## src/rtl/spi_slave_ctrl_pkg.sv

```systemverilog
// Shared constants, frame geometry and FSM state type for the chip-side SPI target.
package spi_slave_ctrl_pkg;
   localparam int INTERFACE_ADDR_WIDTH = 22;
   localparam int INTERFACE_DATA_WIDTH = 16;

   localparam logic [1:0] SPI_CMD_RD = 2'b01;
   localparam logic [1:0] SPI_CMD_WR = 2'b10;

   localparam int SPI_HDR_BITS   = 2 + INTERFACE_ADDR_WIDTH;
   localparam int SPI_FRAME_BITS = SPI_HDR_BITS + 1 + INTERFACE_DATA_WIDTH;
   localparam int SPI_CNT_W      = 6;

   typedef enum logic [2:0] {
      ST_IDLE,
      ST_HDR,
      ST_TURN,
      ST_DATA,
      ST_SKIP
   } spi_state_e;
endpackage

```

## src/rtl/spi_slave_ctrl_if.sv

```systemverilog
// SPI pins plus the register/SRAM request bus of the SPI target.
interface spi_slave_ctrl_if #(
   parameter int ADDR_W = spi_slave_ctrl_pkg::INTERFACE_ADDR_WIDTH,
   parameter int DATA_W = spi_slave_ctrl_pkg::INTERFACE_DATA_WIDTH
);
   logic              spi_clk;
   logic              spi_csn;
   logic              spi_mosi;
   logic              spi_miso;
   logic [ADDR_W-1:0] spi_addr;
   logic              spi_wen;
   logic [DATA_W-1:0] spi_wdata;
   logic              spi_ren;
   logic [DATA_W-1:0] spi_rdata;
   logic              spi_rvalid;
   logic              frame_err;

   modport slave (
      input  spi_clk, spi_csn, spi_mosi, spi_rdata, spi_rvalid,
      output spi_miso, spi_addr, spi_wen, spi_wdata, spi_ren, frame_err
   );

   modport master (
      output spi_clk, spi_csn, spi_mosi, spi_rdata, spi_rvalid,
      input  spi_miso, spi_addr, spi_wen, spi_wdata, spi_ren, frame_err
   );
endinterface

```

## src/rtl/spi_in_sync.sv

```systemverilog
// Synchronises SCK/CSN/MOSI into the chip clock and detects SCK and CSN edges.
module spi_in_sync #(
   parameter int SYNC_STAGES = 2
) (
   input  logic clk,
   input  logic rst_n,
   input  logic sck_i,
   input  logic csn_i,
   input  logic mosi_i,
   output logic sck_rise_o,
   output logic sck_fall_o,
   output logic csn_fall_o,
   output logic csn_rise_o,
   output logic mosi_o
);
   // Bit order per stage: {sck, csn, mosi}. CSN resets low so a reset in
   // the middle of a frame cannot fabricate a CSN fall afterwards.
   logic [SYNC_STAGES-1:0][2:0] sync_q;
   logic                        sck_hist_q;
   logic                        csn_hist_q;
   logic                        sck_s;
   logic                        csn_s;

   always_ff @(posedge clk or negedge rst_n) begin
      if (!rst_n) begin
         sync_q     <= '0;
         sck_hist_q <= 1'b0;
         csn_hist_q <= 1'b0;
      end else begin
         sync_q[0] <= {sck_i, csn_i, mosi_i};
         for (int i = 1; i < SYNC_STAGES; i++) begin
            sync_q[i] <= sync_q[i-1];
         end
         sck_hist_q <= sync_q[SYNC_STAGES-1][2];
         csn_hist_q <= sync_q[SYNC_STAGES-1][1];
      end
   end

   assign sck_s      = sync_q[SYNC_STAGES-1][2];
   assign csn_s      = sync_q[SYNC_STAGES-1][1];
   assign mosi_o     = sync_q[SYNC_STAGES-1][0];
   assign sck_rise_o = sck_s & ~sck_hist_q;
   assign sck_fall_o = ~sck_s & sck_hist_q;
   assign csn_fall_o = ~csn_s & csn_hist_q;
   assign csn_rise_o = csn_s & ~csn_hist_q;
endmodule

```

## src/rtl/spi_slave_ctrl.sv

```systemverilog
// Chip-side SPI mode-0 target: decodes {cmd, addr, NA, data} frames into
// single-cycle register/SRAM requests and returns read data on MISO.
module spi_slave_ctrl
   import spi_slave_ctrl_pkg::*;
#(
   parameter int ADDR_W      = INTERFACE_ADDR_WIDTH,
   parameter int DATA_W      = INTERFACE_DATA_WIDTH,
   parameter int SYNC_STAGES = 2
) (
   input  logic             clk,
   input  logic             rst_n,
   spi_slave_ctrl_if.slave  bus
);
   localparam int HdrBits   = ADDR_W + 2;
   localparam int FrameBits = HdrBits + 1 + DATA_W;

   logic sck_rise, sck_fall, csn_fall, csn_rise, mosi_s;

   spi_in_sync #(.SYNC_STAGES(SYNC_STAGES)) u_sync (
      .clk        (clk),
      .rst_n      (rst_n),
      .sck_i      (bus.spi_clk),
      .csn_i      (bus.spi_csn),
      .mosi_i     (bus.spi_mosi),
      .sck_rise_o (sck_rise),
      .sck_fall_o (sck_fall),
      .csn_fall_o (csn_fall),
      .csn_rise_o (csn_rise),
      .mosi_o     (mosi_s)
   );

   spi_state_e           state_q, state_d;
   logic [SPI_CNT_W-1:0] cnt_q, cnt_d, cnt_inc;
   logic [HdrBits-2:0]   hdr_q, hdr_d;
   logic [HdrBits-1:0]   hdr_shift;
   logic [DATA_W-2:0]    rx_q, rx_d;
   logic [DATA_W-1:0]    rx_shift;
   logic [DATA_W-1:0]    tx_q, tx_d;
   logic [DATA_W-1:0]    wdata_q, wdata_d;
   logic [ADDR_W-1:0]    addr_q, addr_d;
   logic                 rd_q, rd_d, got_q, got_d, late_q, late_d;
   logic                 miso_q, miso_d, wen_q, wen_d, ren_q, ren_d, err_q, err_d;

   assign hdr_shift = {hdr_q, mosi_s};
   assign rx_shift  = {rx_q, mosi_s};
   assign cnt_inc   = (sck_rise && cnt_q < SPI_CNT_W'(FrameBits)) ? cnt_q + 1'b1 : cnt_q;

   always_comb begin
      state_d = state_q;
      cnt_d   = cnt_q;
      hdr_d   = hdr_q;
      rx_d    = rx_q;
      tx_d    = tx_q;
      wdata_d = wdata_q;
      addr_d  = addr_q;
      rd_d    = rd_q;
      got_d   = got_q;
      late_d  = late_q;
      miso_d  = (state_q == ST_DATA && rd_q) ? miso_q : 1'b0;
      wen_d   = 1'b0;
      ren_d   = 1'b0;
      err_d   = 1'b0;

      // Read data is only accepted inside the read window, once per frame.
      if (rd_q && (state_q == ST_TURN || state_q == ST_DATA) &&
          bus.spi_rvalid && !got_q && !late_q) begin
         tx_d  = bus.spi_rdata;
         got_d = 1'b1;
      end

      unique case (state_q)
         ST_IDLE: begin
            if (csn_fall) begin
               state_d = ST_HDR;
               cnt_d   = '0;
               hdr_d   = '0;
               rx_d    = '0;
               tx_d    = '0;
               rd_d    = 1'b0;
               got_d   = 1'b0;
               late_d  = 1'b0;
            end
         end
         ST_HDR: begin
            cnt_d = cnt_inc;
            if (sck_rise) begin
               hdr_d = hdr_shift[HdrBits-2:0];
               if (cnt_inc == SPI_CNT_W'(HdrBits)) begin
                  if (hdr_shift[HdrBits-1 -: 2] == SPI_CMD_RD) begin
                     addr_d  = hdr_shift[ADDR_W-1:0];
                     ren_d   = 1'b1;
                     rd_d    = 1'b1;
                     state_d = ST_TURN;
                  end else if (hdr_shift[HdrBits-1 -: 2] == SPI_CMD_WR) begin
                     addr_d  = hdr_shift[ADDR_W-1:0];
                     state_d = ST_TURN;
                  end else begin
                     err_d   = 1'b1;
                     state_d = ST_SKIP;
                  end
               end
            end
         end
         ST_TURN: begin
            cnt_d = cnt_inc;
            if (sck_rise) state_d = ST_DATA;
         end
         ST_DATA: begin
            cnt_d = cnt_inc;
            if (rd_q) begin
               // First fall without data closes the window: report once, send zeros.
               if (sck_fall) begin
                  if (!got_q) begin
                     err_d  = !late_q;
                     late_d = 1'b1;
                     got_d  = 1'b0;
                     tx_d   = '0;
                     miso_d = 1'b0;
                  end else begin
                     miso_d = tx_q[DATA_W-1];
                     tx_d   = tx_q << 1;
                  end
               end
               if (sck_rise && cnt_inc == SPI_CNT_W'(FrameBits)) state_d = ST_SKIP;
            end else if (sck_rise) begin
               rx_d = rx_shift[DATA_W-2:0];
               if (cnt_inc == SPI_CNT_W'(FrameBits)) begin
                  wdata_d = rx_shift;
                  wen_d   = 1'b1;
                  state_d = ST_SKIP;
               end
            end
         end
         ST_SKIP: begin
            cnt_d = cnt_inc;
         end
         default: state_d = ST_IDLE;
      endcase

      if (csn_rise && state_q != ST_IDLE) begin
         state_d = ST_IDLE;
         cnt_d   = '0;
         miso_d  = 1'b0;
         wen_d   = 1'b0;
         ren_d   = 1'b0;
         err_d   = (cnt_q < SPI_CNT_W'(FrameBits));
      end
   end

   always_ff @(posedge clk or negedge rst_n) begin
      if (!rst_n) begin
         state_q <= ST_IDLE;
         cnt_q   <= '0;
         hdr_q   <= '0;
         rx_q    <= '0;
         tx_q    <= '0;
         wdata_q <= '0;
         addr_q  <= '0;
         rd_q    <= 1'b0;
         got_q   <= 1'b0;
         late_q  <= 1'b0;
         miso_q  <= 1'b0;
         wen_q   <= 1'b0;
         ren_q   <= 1'b0;
         err_q   <= 1'b0;
      end else begin
         state_q <= state_d;
         cnt_q   <= cnt_d;
         hdr_q   <= hdr_d;
         rx_q    <= rx_d;
         tx_q    <= tx_d;
         wdata_q <= wdata_d;
         addr_q  <= addr_d;
         rd_q    <= rd_d;
         got_q   <= got_d;
         late_q  <= late_d;
         miso_q  <= miso_d;
         wen_q   <= wen_d;
         ren_q   <= ren_d;
         err_q   <= err_d;
      end
   end

   assign bus.spi_miso  = miso_q;
   assign bus.spi_addr  = addr_q;
   assign bus.spi_wen   = wen_q;
   assign bus.spi_wdata = wdata_q;
   assign bus.spi_ren   = ren_q;
   assign bus.frame_err = err_q;
endmodule
```

## src/flat_wrapper.sv

```systemverilog
// flat-port wrapper written by rule: the top's interface ports become plain ports
module spi_slave_ctrl_flat import spi_slave_ctrl_pkg::*;
#(
   parameter int ADDR_W      = INTERFACE_ADDR_WIDTH,
   parameter int DATA_W      = INTERFACE_DATA_WIDTH,
   parameter int SYNC_STAGES = 2
)
  (clk, rst_n, bus_spi_clk, bus_spi_csn, bus_spi_mosi, bus_spi_rdata, bus_spi_rvalid, bus_spi_miso, bus_spi_addr, bus_spi_wen, bus_spi_wdata, bus_spi_ren, bus_frame_err);
  spi_slave_ctrl_if #(.ADDR_W(ADDR_W), .DATA_W(DATA_W)) bus_i ();
  input  logic clk;
  input  logic rst_n;
  input wire logic [$bits(bus_i.spi_clk)-1:0] bus_spi_clk;
  input wire logic [$bits(bus_i.spi_csn)-1:0] bus_spi_csn;
  input wire logic [$bits(bus_i.spi_mosi)-1:0] bus_spi_mosi;
  input wire logic [$bits(bus_i.spi_rdata)-1:0] bus_spi_rdata;
  input wire logic [$bits(bus_i.spi_rvalid)-1:0] bus_spi_rvalid;
  output wire logic [$bits(bus_i.spi_miso)-1:0] bus_spi_miso;
  output wire logic [$bits(bus_i.spi_addr)-1:0] bus_spi_addr;
  output wire logic [$bits(bus_i.spi_wen)-1:0] bus_spi_wen;
  output wire logic [$bits(bus_i.spi_wdata)-1:0] bus_spi_wdata;
  output wire logic [$bits(bus_i.spi_ren)-1:0] bus_spi_ren;
  output wire logic [$bits(bus_i.frame_err)-1:0] bus_frame_err;
  assign bus_i.spi_clk = bus_spi_clk;
  assign bus_i.spi_csn = bus_spi_csn;
  assign bus_i.spi_mosi = bus_spi_mosi;
  assign bus_i.spi_rdata = bus_spi_rdata;
  assign bus_i.spi_rvalid = bus_spi_rvalid;
  assign bus_spi_miso = bus_i.spi_miso;
  assign bus_spi_addr = bus_i.spi_addr;
  assign bus_spi_wen = bus_i.spi_wen;
  assign bus_spi_wdata = bus_i.spi_wdata;
  assign bus_spi_ren = bus_i.spi_ren;
  assign bus_frame_err = bus_i.frame_err;
  spi_slave_ctrl #(.ADDR_W(ADDR_W), .DATA_W(DATA_W), .SYNC_STAGES(SYNC_STAGES)) u_core (.clk(clk), .rst_n(rst_n), .bus(bus_i));
endmodule
```

## config.mk

```make
export PLATFORM = ihp-sg13g2
export DESIGN_NAME = spi_slave_ctrl_flat
export DESIGN_NICKNAME = d
export VERILOG_FILES = /design/src/rtl/spi_slave_ctrl_pkg.sv /design/src/rtl/spi_slave_ctrl_if.sv /design/src/rtl/spi_in_sync.sv /design/src/rtl/spi_slave_ctrl.sv /design/src/flat_wrapper.sv
export SDC_FILE = /design/constraint.sdc
export NUM_CORES = 1
export LEC_CHECK = 0
export ABC_AREA = 0
export ABC_CLOCK_PERIOD_IN_PS = 1550
export BUFFER_PORTS_ARGS = -buffer_cell sg13g2_buf_1
export CAP_MARGIN = 30
export CORE_MARGIN = 25
export CORE_UTILIZATION = 58
export CTS_CLUSTER_SIZE = 7
export DETAILED_ROUTE_END_ITERATION = 12
export PLACE_DENSITY = 0.87
export SLEW_MARGIN = 10
export SYNTH_ARGS = -nofsm -noshare
export SYNTH_HDL_FRONTEND = slang
export SYNTH_SLANG_ARGS = --single-unit
```

## constraint.sdc

```tcl
create_clock -name clk -period 1.55 [get_ports clk]
set_clock_uncertainty 0.1 [all_clocks]
set_input_delay 0.0775 -clock clk [delete_from_list [all_inputs] [get_ports clk]]
set_output_delay 0.0775 -clock clk [all_outputs]
set_load 0.01 [all_outputs]
```

## Word-level counts from Yosys, hierarchy flattened

Index checks and enable logic that the tools add are counted.
Widths: inputs -> output; s select.

- Register bits after elaboration: 116
- Bits of input ports: 22
- Output and inout port bits: 42
- Word-level logic and storage cells: 151

- Add/sub/neg operators: 1
- Order comparisons: 1
- Eq/ne operators: 25
- Muxes and demuxes: 71
- Bitwise gates (word level): 9
- Reduce and logical (&&, ||, !) cells: 26

Operator list:

| cell | number |
|---|---|
| $mux 16 | 5 |
| $mux 23 | 2 |
| $pmux 23 s2 | 1 |
| $mux 15 | 3 |
| $mux 22 | 2 |
| $mux 1 | 36 |
| $mux 3 | 11 |
| $pmux 16 s2 | 1 |
| $pmux 15 s2 | 1 |
| $mux 6 | 3 |
| $ne 2x1->1 const B | 8 |
| $pmux 3 s5 | 1 |
| $pmux 6 s2 | 1 |
| $reduce_and 4->1 | 3 |
| $reduce_and 5->1 | 2 |
| $ne 3x1->1 const B | 3 |
| $logic_and 1x1->1 | 8 |
| $pmux 1 s2 | 4 |
| $reduce_and 8->1 | 1 |
| $add 6x1->6 const B | 1 |
| $eq 3x2->1 const B | 2 |
| $eq 6x5->1 const B | 1 |
| $eq 6x6->1 const B | 1 |
| $lt 6x6->1 const B | 1 |
| 19 further kinds | 31 |

## Longest topological paths before layout

Gate-level depths: netlist of run 1.

- Depth in word-level cells: 11
- Mapped depth: 7
- Mapped depth without buffers: 4

## Modules after synthesis

From an unflattened synthesis of run 1, not the netlist that was laid out.

- Cells, all modules: 498
- Area, all modules: 9,463.3 µm²

By module, submodules not included:

| module | times used | cells each | area an instance (µm²) | sequential area each (µm²) |
|---|---|---|---|---|
| spi_slave_ctrl | 1 | 486 | 9,035.1 | 5,290.8 |
| spi_in_sync | 1 | 12 | 428.2 | 391.9 |

## Worst setup path after synthesis of run 1

OpenSTA, ideal clock, no wires.

- Path type: reg-to-reg
- From: register u_core.cnt_q[0]
- To: register u_core.addr_q[10], in the netlist u_core.bus.spi_addr[10]
- Library setup time: 118 ps
- Data arrival time: 1,034 ps
- Data required time: 1,332 ps
- Slack: 297 ps
- Cell stages (with the launch flop): 8
- Buffers on the path: 3
- Period minus slack after synthesis: 1,253 ps
- Path through: dfrbpq_1 -> buf_8 -> nand3b_1 -> nor4_2 -> nand3_1 -> buf_4 -> buf_8 -> mux2_1

- Longest elaborated chain between the ends: 5
- Elaborated cells on any way between the ends: 6
- Classes of those cells: add/sub (1); order compare (1); eq/ne (1); mux (1); reduce/logical (2)

Ends and longest elaborated chain:

| element | line | text |
|---|---|---|
| start: declaration | spi_slave_ctrl.sv:33 | `logic [SPI_CNT_W-1:0] cnt_q, cnt_d, cnt_inc;` |
| start signal: assignment | spi_slave_ctrl.sv:168 | `cnt_q <= cnt_d;` |
| $lt 6x6->1 | spi_slave_ctrl.sv:46 | `assign cnt_inc = (sck_rise && cnt_q < SPI_CNT_W'(FrameBits)) ? cnt_q + 1'b1 : cnt_q;` |
| $logic_and 1x1->1 | spi_slave_ctrl.sv:46 |  |
| $mux 6 (*) | spi_slave_ctrl.sv:46 |  |
| $eq 6x5->1 (*) | spi_slave_ctrl.sv:88 | `if (cnt_inc == SPI_CNT_W'(HdrBits)) begin` |
| $reduce_and 4->1 (no source line) (*) | -- |  |
| end signal: assignment | spi_slave_ctrl.sv:173 | `addr_q <= addr_d;` |
| end: declaration | spi_slave_ctrl.sv:40 | `logic [ADDR_W-1:0] addr_q, addr_d;` |

Every way passes the cells marked *; elsewhere a longest branch is shown, timed or not.
A chain may end at the register's enable or synchronous reset.

## Worst setup path after layout of run 1

- From: register u_core.cnt_q[0]
- To: register u_core.addr_q[0], in the netlist u_core.bus.spi_addr[0]

The elaborated chain is that of the path after synthesis.

==> results.tsv, run 1 <==
stage	metric	value	unit
pwr	power.leakage	0.371	uW
synthesis	ys_warn_count	1	
synthesis	synth_largest_area_cell	sg13g2_dfrbpq_1	
detailed_routing	detailed_route_vias_per_instance	6.30	
die	floorplan.die.width	178	um
worst_setup_path	crit_path_top_delay_cell	sg13g2_dfrbpq_1	
layout	layout_stage_area_growth_over_the_synthesis_result	19.8	%
synthesis	synth_commonest_cells	sg13g2_dfrbpq_1 (116), sg13g2_mux2_1 (76), sg13g2_and2_1 (57)	
layout	proportion_of_layout_cells_with_a_drive_suffix_above_1	0.104	
flow_run	maxCapViolCount	0	
synthesis	net_count_of_the_mapped_netlist	473	
hold_path	hold-path-endpoint	u_core.u_sync.sync_q[1]$_DFF_PN0_	
synthesis	area_fraction_of_the_dominant_cell_type_after_synthesis	0.596	
grt	globalRoute.totalOverflow	0	
clock_tree	h_tree_lvls	5	
layout	multiInputGateArea	3490	um2
worst_setup_path	crit_family	simple AND/OR/NAND/NOR gates	
outcome	status	finished with violations	
sta	post-route-min-period	1480	ps
die	initial_core_util	0.599	
clock_tree	cts_tree	built	
worst_setup_path	worst-path-buf-inv	2	
synthesis	yosysUniqueCellTypes	29	
clock_tree	ctsRootBufferMaster	sg13g2_buf_4	
worst_setup_path	critPathMaxFanout	7	
detailed_routing	dr_total_vias	3927	
sta	timing.final.setup_violations	0	
place	placed_cell_area	10100	um2
synthesis	post_synth_instance_area	9540	um2
synthesis	most_frequently_used_cell_type_in_the_post_synthesis_netlist	sg13g2_dfrbpq_1	
die	die_h	178	um
grt	grt_pass1_vias	4078	
worst_setup_path	max_stage_delay	250	ps
pwr	switching_share	0.181	
detailed_routing	final_antenna_net_count	0	
sta	fmaxAchievable	676	MHz
hold_path	whs_path_depth	2	
synthesis	synth-main-ff-cell	sg13g2_dfrbpq_1	
sta	min_period_over_period	0.954	
layout	sequential_cell_area	5680	um2
grt	initial_antenna_violation_count	0	
pwr	pwr_density_cell	643	nW/um2
sta	maxSlewHeadroom	0.855	
detailed_routing	wl_per_cell	27.7	um
place	hpwl	12100	um
layout	num-nets-final	635	
hold_path	timing.hold.worst.start	bus_spi_csn	
sta	finalHoldViolations	0	
layout	final_cell_area	11400	um2
pwr	combinationalPowerShare	0.091	
synthesis	postSynthRegisterBits	116	
worst_setup_path	timing.rr.start	u_core.cnt_q[0]$_DFFE_PN0P_	
sta	drv_fanout	1	
worst_setup_path	register_to_register_setup_slack	70	ps
grt	maximum_number_of_pins_on_one_net_before_global_route_repair	17	
synthesis	syn-instance-count	451	
detailed_routing	first_pass_iters	4	
place	portBuffers	63	
clock_tree	clk_pin_slew	30	ps
sta	rsz0062_at_grt	no	
worst_setup_path	worst-setup-path-type	reg2reg	
die	placement_rows	33	
place	gp_routability_congestion	0.516	
detailed_routing	wl_metal4	623	um
detailed_routing	route.metal3.wl	7420	um
sta	tightest_slew	364	ps
pwr	share_seq_of_total_power	0.575	
layout	layout.filler_cells	644	
pwr	total_switching_power	1330	uW
grt	grt.total_usage	0.0745	
worst_setup_path	setup.worst_path.end_class	flop	
worst_setup_path	critical_path.startpoint_type	flop	
synthesis	ys_top_cells_by_area	sg13g2_dfrbpq_1 (60%), sg13g2_mux2_1 (14%), sg13g2_and2_1 (5.4%)	
die	floorplan.die_area	31800	um2
layout	num_antenna_cells	0	
clock_tree	clkLatencyLatePin	420	ps
worst_setup_path	crit_required	1740	ps
die	well_tap_count	0	
pwr	irDropWorstVdd	5.71	mV
pwr	clock_power_share	0.334	
die	core	15900	um2
worst_setup_path	critical_r2r_capture	u_core.bus.spi_addr[0]$_DFFE_PN0P_	
sta	setup-tns-final	0	ps
hold_path	min-delay-path-class	in2reg	
clock_tree	cts_made_buffers	49	
worst_setup_path	worstPathCellList	nand3b_1, nor4_2, nand3_1, buf_4, buf_1, mux2_1	
grt	grt_first_pass_wirelength	27200	um
worst_setup_path	reg2regPathDepth	6	
detailed_routing	detail_route.iter0.violations	228	
sta	maxSlewViolCount	0	
synthesis	syn_avg_cell_area	21.2	um2
worst_setup_path	worstPathArrival	1670	ps
clock_tree	cts.path.max_buffers	3	
place	dp.cells	537	
clock_tree	tritoncts_num_sinks	116	
pwr	power.internal	6010	uW
synthesis	ys_seq_area_frac	0.596	
outcome	failed_checks	fanout limit	
layout	finalNonFillerCells	623	
die	io_pins	64	
layout	final_util	0.717	
detailed_routing	drc	0	
detailed_routing	drt-metal2-wl	9190	um
detailed_routing	wl	17200	um
==> registers in the layout (all words and copies together), names as in the netlist, 3 cells and up <==
name                  cells
u_core.hdr_q             23
u_core.state_q            3
u_core.rx_q              15
u_core.bus.spi_wdata     16
u_core.u_sync.sync_q      3
u_core.bus.spi_addr      22
u_core.cnt_q              6
u_core.tx_q              16
==> logic make-up (layout without fill, tap and decap cells) <==
logic type | after synthesis | after routing | synth area share
DFF | 116 | 116 | 0.596
muxes | 76 | 76 | 0.145
xor gates and xnor gates | 3 | 3 | 0.00456
buffers and inverters | 40 | 212 | 0.0386
and+or+nand+nor | 154 | 154 | 0.150
AOI/OAI and AO/OA | 62 | 62 | 0.0671
==> final cells by class <==
cell class / count / share of cell area
multi-input combinational: 295 / 0.306
inverter: 7 / 0.00333
sequential: 116 / 0.497
clock buffer: 49 / 0.0749
clock inverter: 12 / 0.00572
timing repair buffer: 144 / 0.113
==> routing by layer <==
layer / global-route usage / share of wire / vias up
Metal3: 0.113 / 0.43 / 124
Metal4: 0.000574 / 0.036 / 0
Metal5: 0 / 0 / -
Metal1: - / - / 1996
Metal2: 0.193 / 0.53 / 1807
==> worst max-delay path by stage <==
stage / startpoint / to / slack, ps / cells past startpoint
2_1_floorplan: u_core.cnt_q[0]$_DFFE_PN0P_ / u_core.bus.spi_addr[10]$_DFFE_PN0P_ / 300 / 7
3_5_place_dp: u_core.cnt_q[0]$_DFFE_PN0P_ / u_core.bus.spi_addr[16]$_DFFE_PN0P_ / 10 / 5
6_report: u_core.cnt_q[0]$_DFFE_PN0P_ / u_core.bus.spi_addr[0]$_DFFE_PN0P_ / 70 / 6
3_3_place_gp: u_core.cnt_q[0]$_DFFE_PN0P_ / u_core.bus.spi_addr[15]$_DFFE_PN0P_ / 50 / 5
5_1_grt: u_core.cnt_q[0]$_DFFE_PN0P_ / u_core.bus.spi_addr[0]$_DFFE_PN0P_ / 3 / 6
4_1_cts: u_core.cnt_q[0]$_DFFE_PN0P_ / u_core.bus.spi_addr[16]$_DFFE_PN0P_ / 9 / 5
==> placed cells by master, fill, tap and decap left out, drive strengths merged <==
| master | instances |
|---|---|
| nand3 | 11 |
| or2 | 2 |
| a221oi | 3 |
| mux2 | 76 |
| dfrbpq | 116 |
| nor2 | 12 |
| xor2 | 2 |
| o21ai | 28 |
| nor2b | 8 |
| nand4 | 6 |
| and2 | 57 |
| or3 | 1 |
| nand2b | 12 |
| a21o | 4 |
| nand3b | 5 |
| a22oi | 17 |
| xnor2 | 1 |
| buf | 169 |
| nor3 | 9 |
| nor4 | 6 |
| nand2 | 21 |
| dlygate4sd3 | 24 |
| and3 | 4 |
| inv | 19 |
| a21oi | 10 |
==> per-stage QoR <==
| step | worst slack [ps] | hold slack (ps) | power, uW |
|---|---|---|---|
| 2_1_floorplan | 297 | 9.73 | 4740 |
| 3_3_place_gp | 55.0 | 64.4 | 4850 |
| 3_5_place_dp | 14.2 | 63.2 | 4880 |
| 4_1_cts | 8.83 | 2.51 | 7340 |
| 5_1_grt | 3.11 | 6.26 | 7610 |
| 6_report | 71.3 | 26.6 | 7350 |
==> timing repair <==
item                                    CTS  global route
hold buffers                             22             2
endpoints found under the setup margin    0            36
setup buffers                             0             1
endpoints found under the hold margin    24             2
gates resized for setup                   0             2
==> power by group through the flow <==
| stage | Clock, uW | Combinational (uW) | Sequential [uW] |
|---|---|---|---|
| final | 2450 | 665 | 4230 |
| after floorplan | 0 | 509 | 4230 |
| after CTS | 2470 | 651 | 4220 |
| after detailed placement | 0 | 612 | 4270 |
| after global routing | 2660 | 721 | 4230 |
| after global placement | 0 | 593 | 4260 |
Power figures use the tool's default switching activity.
==> run 2, diff against run 1 <==
- ABC_CLOCK_PERIOD_IN_PS: 1550 -> 1600
- clock period: 1.55 -> 1.6 ns (I/O delays scaled with it)
==> run 2 against run 1 <==
  * The flow still finishes with violations (fanout limit)
  * Critical path type unchanged
  * Total power fell by 2.8%
  * Largest power group unchanged
  * Worst setup slack better by 40 ps
  * Sequential power decreased by 3%
  * Die area did not move
  * Non-clock buffer count grew 5
  * Register-to-register slack better by 40 ps
  * Highest routed layer unchanged
==> results.tsv, run 2 (same netlist as run 1, synthesis figures left out) <==
stage	metric	value	unit
clock_tree	clkLatencyLatePin	430	ps
sta	post-route-worst-setup-slack	111	ps
clock_tree	cts.path.max_buffers	3	
grt	grt.total_usage	0.0760	
sta	maxSlewHeadroom	0.861	
sta	rsz0062_at_grt	no	
die	core	15900	um2
grt	maximum_number_of_pins_on_one_net_before_global_route_repair	17	
place	portBuffers	63	
clock_tree	h_tree_lvls	5	
sta	tightest_slew	348	ps
grt	grt_first_pass_wirelength	27600	um
layout	num_antenna_cells	0	
sta	drv_fanout	1	
sta	post-route-min-period	1490	ps
sta	timing.final.setup_violations	0	
worst_setup_path	setup.worst_path.end_class	flop	
place	pre_cts_slack	166	ps
layout	layout_stage_area_growth_over_the_synthesis_result	20.3	%
pwr	power.leakage	0.365	uW
detailed_routing	detailed_route_vias_per_instance	6.29	
layout	number_of_flip_flops_under_the_largest_register_name	23	
detailed_routing	first_pass_iters	4	
die	initial_core_util	0.599	
grt	globalRoute.totalOverflow	0	
layout	num-nets-final	640	
worst_setup_path	crit_required	1800	ps
layout	final_util	0.721	
worst_setup_path	worstPathCellList	nor2b_1, and2_1, buf_2, buf_1, and2_1, mux2_1	
detailed_routing	detail_route.iter0.violations	230	
outcome	status	finished with violations	
hold_path	min-delay-path-class	in2reg	
detailed_routing	final_antenna_net_count	0	
layout	final_common_cell	sg13g2_dfrbpq_1	
place	hpwl	12000	um
sta	min_period_over_period	0.931	
worst_setup_path	critPathMaxFanout	8	
worst_setup_path	cpMostUsedCell	sg13g2_and2_1	
layout	proportion_of_layout_cells_with_a_drive_suffix_above_1	0.105	
clock_tree	ctsRootBufferMaster	sg13g2_buf_4	
die	placement_rows	33	
layout	commonest_cells_after_routing_fill_and_taps_aside	sg13g2_dfrbpq_1 (116), sg13g2_buf_1 (113), sg13g2_mux2_1 (76), sg13g2_and2_1 (57), sg13g2_buf_4 (37)	
outcome	failed_checks	fanout limit	
grt	grt_pass1_vias	4142	
die	floorplan.die_area	31800	um2
flow_run	maxCapViolCount	0	
detailed_routing	drc	0	
die	floorplan.die.width	178	um
detailed_routing	wl_per_cell	27.8	um
sta	fmaxAchievable	672	MHz
worst_setup_path	timing.rr.start	u_core.state_q[0]$_DFFE_PN0P_	
sta	finalHoldViolations	0	
die	well_tap_count	0	
hold_path	timing.hold.worst.start	bus_spi_clk	
die	die_h	178	um
worst_setup_path	worst-path-buf-inv	2	
detailed_routing	wl	17500	um
sta	setup-tns-final	0	ps
pwr	irDropWorstVdd	5.78	mV
worst_setup_path	max_stage_delay	240	ps
grt	initial_antenna_violation_count	0	
worst_setup_path	worst-setup-path-type	reg2reg	
worst_setup_path	worstPathArrival	1690	ps
worst_setup_path	crit_family	simple AND/OR/NAND/NOR gates	
clock_tree	tritoncts_num_sinks	116	
layout	regMostFlops	u_core.hdr_q	
clock_tree	cts_made_buffers	49	
clock_tree	clk_pin_slew	40	ps
worst_setup_path	crit_path_top_delay_cell	sg13g2_dfrbpq_1	
pwr	design_power_total	7140	uW
worst_setup_path	critical_path.startpoint_type	flop	
pwr	pwr_density_cell	622	nW/um2
layout	finalNonFillerCells	628	
worst_setup_path	critical_path.startpoint	u_core.state_q[0]$_DFFE_PN0P_	
clock_tree	cts_tree	built	
detailed_routing	dr_total_vias	3951	
place	gp_routability_congestion	0.508	
die	io_pins	64	
place	dp.cells	540	
sta	maxSlewViolCount	0	
[run 2: path summary, 6_finish.rpt]
| check | endpoint | slack (ps) | cells after the start |
|---|---|---|---|
| setup / recovery | u_core.hdr_q[14]$_DFFE_PN0P_ | 110 | 6 |
| min in group asynchronous | u_core.cnt_q[5]$_DFFE_PN0P_ | 230 | 2 |
| max in group asynchronous | u_core.tx_q[3]$_DFF_PN0_ | 630 | 4 |
| setup reg to reg | u_core.hdr_q[14]$_DFFE_PN0P_ | 110 | 6 |
| hold reg to reg | u_core.u_sync.mosi_o$_DFF_PN0_ | 100 | 0 |
| hold / removal | u_core.u_sync.sync_q[2]$_DFF_PN0_ | 30 | 2 |
[run 2: stage by stage]
stage	area, um2	hold slack (ps)
after floorplan	9540	12.2
after global placement	10100	67.4
after detailed placement	10100	64.4
after CTS	11400	6.95
after global routing	11500	4.17
final	11500	33.8
[run 2: area by class of cell]
cell class                      count  area, um2
Timing Repair Buffer              149       1350
Inverter                            7       38.1
Clock buffer                       49        856
Sequential cell                   116       5680
Clock inverter                     12       65.3
Fill cell                         650       4440
Multi-Input combinational cell    295       3490
[run 2: what timing repair did]
action,4_1_cts,5_1_grt
endpoints found under the setup margin,0,13
setup buffers,0,2
resized for setup,0,1
hold endpoints to repair,21,1
hold buffers,24,1
[run 2: power breakdown]
| group | total, uW | internal [uW] | switching (uW) |
|---|---|---|---|
| clock network | 2400 | 1500 | 897 |
| logic | 647 | 294 | 353 |
| registers | 4090 | 4030 | 63.4 |
[run 2: worst register-to-register path, stage by stage (launching register included)]
cell and delay (ps):
sg13g2_dfrbpq_1 240, sg13g2_nor2b_1 230, sg13g2_and2_1 220, sg13g2_buf_2 160, sg13g2_buf_1 190, sg13g2_and2_1 130
sg13g2_mux2_1 100
[run 2: routing by layer]
layer | track usage | wire, um | vias to the layer above
Metal1 | - | - | 2002
Metal3 | 0.119 | 7730 | 135
Metal2 | 0.191 | 8950 | 1814
Metal4 | 0.00244 | 781 | 0
Metal5 | 0 | 0 | -
==> run 3, diff against run 2 <==
- CORE_MARGIN: 25 -> 20
==> run 3 against run 2 <==
  * The run still ends with fanout limit unresolved
  * First-iteration DRC count rose by 23%
  * Global-route usage increased by 0.79 points
  * Via count is 0.76% higher
==> results.tsv, run 3 (same netlist as run 1, synthesis figures left out) <==
stage	metric	value	unit
outcome	failed_checks	fanout limit	
pwr	irDropWorstVdd	6.47	mV
worst_setup_path	max_stage_delay	390	ps
grt	globalRoute.totalOverflow	0	
detailed_routing	detailed_route_vias_per_instance	6.33	
worst_setup_path	setup.worst_path.end_class	flop	
grt	grt_first_pass_wirelength	27200	um
detailed_routing	drc	0	
worst_setup_path	critical_path.startpoint_type	flop	
die	io_pins	64	
outcome	status	finished with violations	
worst_setup_path	crit_required	1810	ps
flow_run	maxCapViolCount	0	
layout	num_antenna_cells	0	
sta	drv_fanout	1	
place	gp_routability_congestion	0.504	
place	hpwl	11700	um
hold_path	min-delay-path-class	reg2reg	
clock_tree	h_tree_lvls	5	
die	die_h	168	um
detailed_routing	first_pass_iters	4	
pwr	pwr_density_cell	620	nW/um2
worst_setup_path	crit_path_top_delay_cell	sg13g2_dlygate4sd3_1	
clock_tree	clk_pin_slew	40	ps
sta	tightest_slew	407	ps
grt	top_usage_layer	Metal2	
worst_setup_path	worst-path-buf-inv	2	
die	initial_core_util	0.599	
worst_setup_path	worstPathArrival	1740	ps
clock_tree	clkLatencyLatePin	430	ps
layout	num-nets-final	641	
pwr	power.leakage	0.361	uW
layout	commonest_cells_after_routing_fill_and_taps_aside	sg13g2_dfrbpq_1 (116), sg13g2_buf_1 (112), sg13g2_mux2_1 (76), sg13g2_and2_1 (57), sg13g2_buf_4 (37)	
grt	metal2_usage	0.225	
die	well_tap_count	0	
die	floorplan.die.width	168	um
sta	maxSlewViolCount	0	
clock_tree	tritoncts_num_sinks	116	
worst_setup_path	worstPathCellList	buf_1, nor3_1, nand2_1, a21oi_2, a21oi_1, dlygate4sd3_1	
clock_tree	cts.path.max_buffers	3	
grt	grt_pass1_vias	4080	
clock_tree	cts_made_buffers	49	
die	floorplan.die_area	28300	um2
sta	min_period_over_period	0.954	
die	placement_rows	33	
clock_tree	ctsRootBufferMaster	sg13g2_buf_4	
detailed_routing	detail_route.iter0.violations	284	
sta	timing.final.setup_violations	0	
layout	layout_stage_area_growth_over_the_synthesis_result	20.8	%
grt	grt_util_metal4	0.000967	
layout	regMostFlops	u_core.hdr_q	
place	dp.cells	539	
detailed_routing	final_antenna_net_count	0	
layout	proportion_of_layout_cells_with_a_drive_suffix_above_1	0.107	
sta	rsz0062_at_grt	no	
sta	fmaxAchievable	655	MHz
sta	maxSlewHeadroom	0.838	
grt	initial_antenna_violation_count	0	
layout	number_of_flip_flops_under_the_largest_register_name	23	
clock_tree	cts_tree	built	
layout	final_common_cell	sg13g2_dfrbpq_1	
sta	finalHoldViolations	0	
detailed_routing	wl	17200	um
grt	grt.total_usage	0.0838	
grt	maximum_number_of_pins_on_one_net_before_global_route_repair	17	
die	core	15900	um2
sta	post-route-min-period	1530	ps
sta	setup-tns-final	0	ps
layout	finalNonFillerCells	629	
worst_setup_path	crit_family	buffers and inverters	
place	portBuffers	63	
grt	gr-usage-metal3	0.122	
worst_setup_path	worst-setup-path-type	reg2reg	
detailed_routing	dr_total_vias	3981	
detailed_routing	wl_per_cell	27.3	um
worst_setup_path	critPathMaxFanout	8	
run 3: cell count changes in the layout (fill, tap and decap cells not counted):
| cell | delta |
|---|---|
| sg13g2_buf_8 | +2 |
| sg13g2_buf_1 | -1 |
| sg13g2_buf_2 | -1 |
| sg13g2_dlygate4sd3_1 | +1 |
run 3: metrics by stage:
stage                     total power (uW)  cell area [um2]  hold WS [ps]  setup WS (ps)  utilization
after floorplan                       4590             9540          12.2            347            -
after global placement                4700            10200          65.8            156        0.638
after detailed placement              4730            10200          64.0           80.6        0.638
after CTS                             7150            11500          5.22           17.8        0.720
after global routing                  7380            11500          97.8           4.58        0.724
final                                 7150            11500          93.8           72.8        0.724
run 3: worst reg2reg max path: stages (launching register included):
cell and delay, ps:
sg13g2_dfrbpq_1 220, sg13g2_buf_1 150, sg13g2_nor3_1 160, sg13g2_nand2_1 160, sg13g2_a21oi_2 170, sg13g2_a21oi_1 60
sg13g2_dlygate4sd3_1 390
run 3: per-layer routing:
metal,routed length (um),part of all wire,up-vias
Metal1,-,-,2017
Metal2,9350,0.54,1841
Metal3,7220,0.42,119
Metal4,607,0.035,4
Metal5,3,0.00017,-
run 3: layout make-up:
cell class	count	area, um2
flip-flops and latches	116	5680
fillers	659	4400
multi-input cells	295	3490
repair buffers	150	1400
clock buffers	49	856
clock inverters	12	65.3
inverters	7	38.1
run 3: final timing paths:
kind,startpoint,cells after the start,end,slack [ps]
max,u_core.state_q[2]$_DFFE_PN0P_,6,u_core.tx_q[0]$_DFF_PN0_,70
min,u_core.u_sync.sync_q[1]$_DFF_PN0_,0,u_core.u_sync.csn_s$_DFF_PN0_,90
max reg2reg,u_core.state_q[2]$_DFFE_PN0P_,6,u_core.tx_q[0]$_DFF_PN0_,70
min reg2reg,u_core.u_sync.sync_q[1]$_DFF_PN0_,0,u_core.u_sync.csn_s$_DFF_PN0_,90
max in group asynchronous,rst_n,5,u_core.bus.spi_wdata[4]$_DFFE_PN0P_,630
min in group asynchronous,rst_n,2,u_core.bus.spi_addr[13]$_DFFE_PN0P_,240
run 3: power breakdown:
group          switching, uW  total (uW)  internal (uW)
Sequential              62.7        4090           4030
Combinational            355         653            299
Clock                    905        2410           1500
Total                   1320        7150           5830
run 3: timing repair:
item / in CTS / in global routing
endpoints found under the hold margin: 23 / 2
resized for setup: 0 / 1
endpoints found under the setup margin: 0 / 9
hold buffers: 24 / 2
setup buffers: 0 / 3
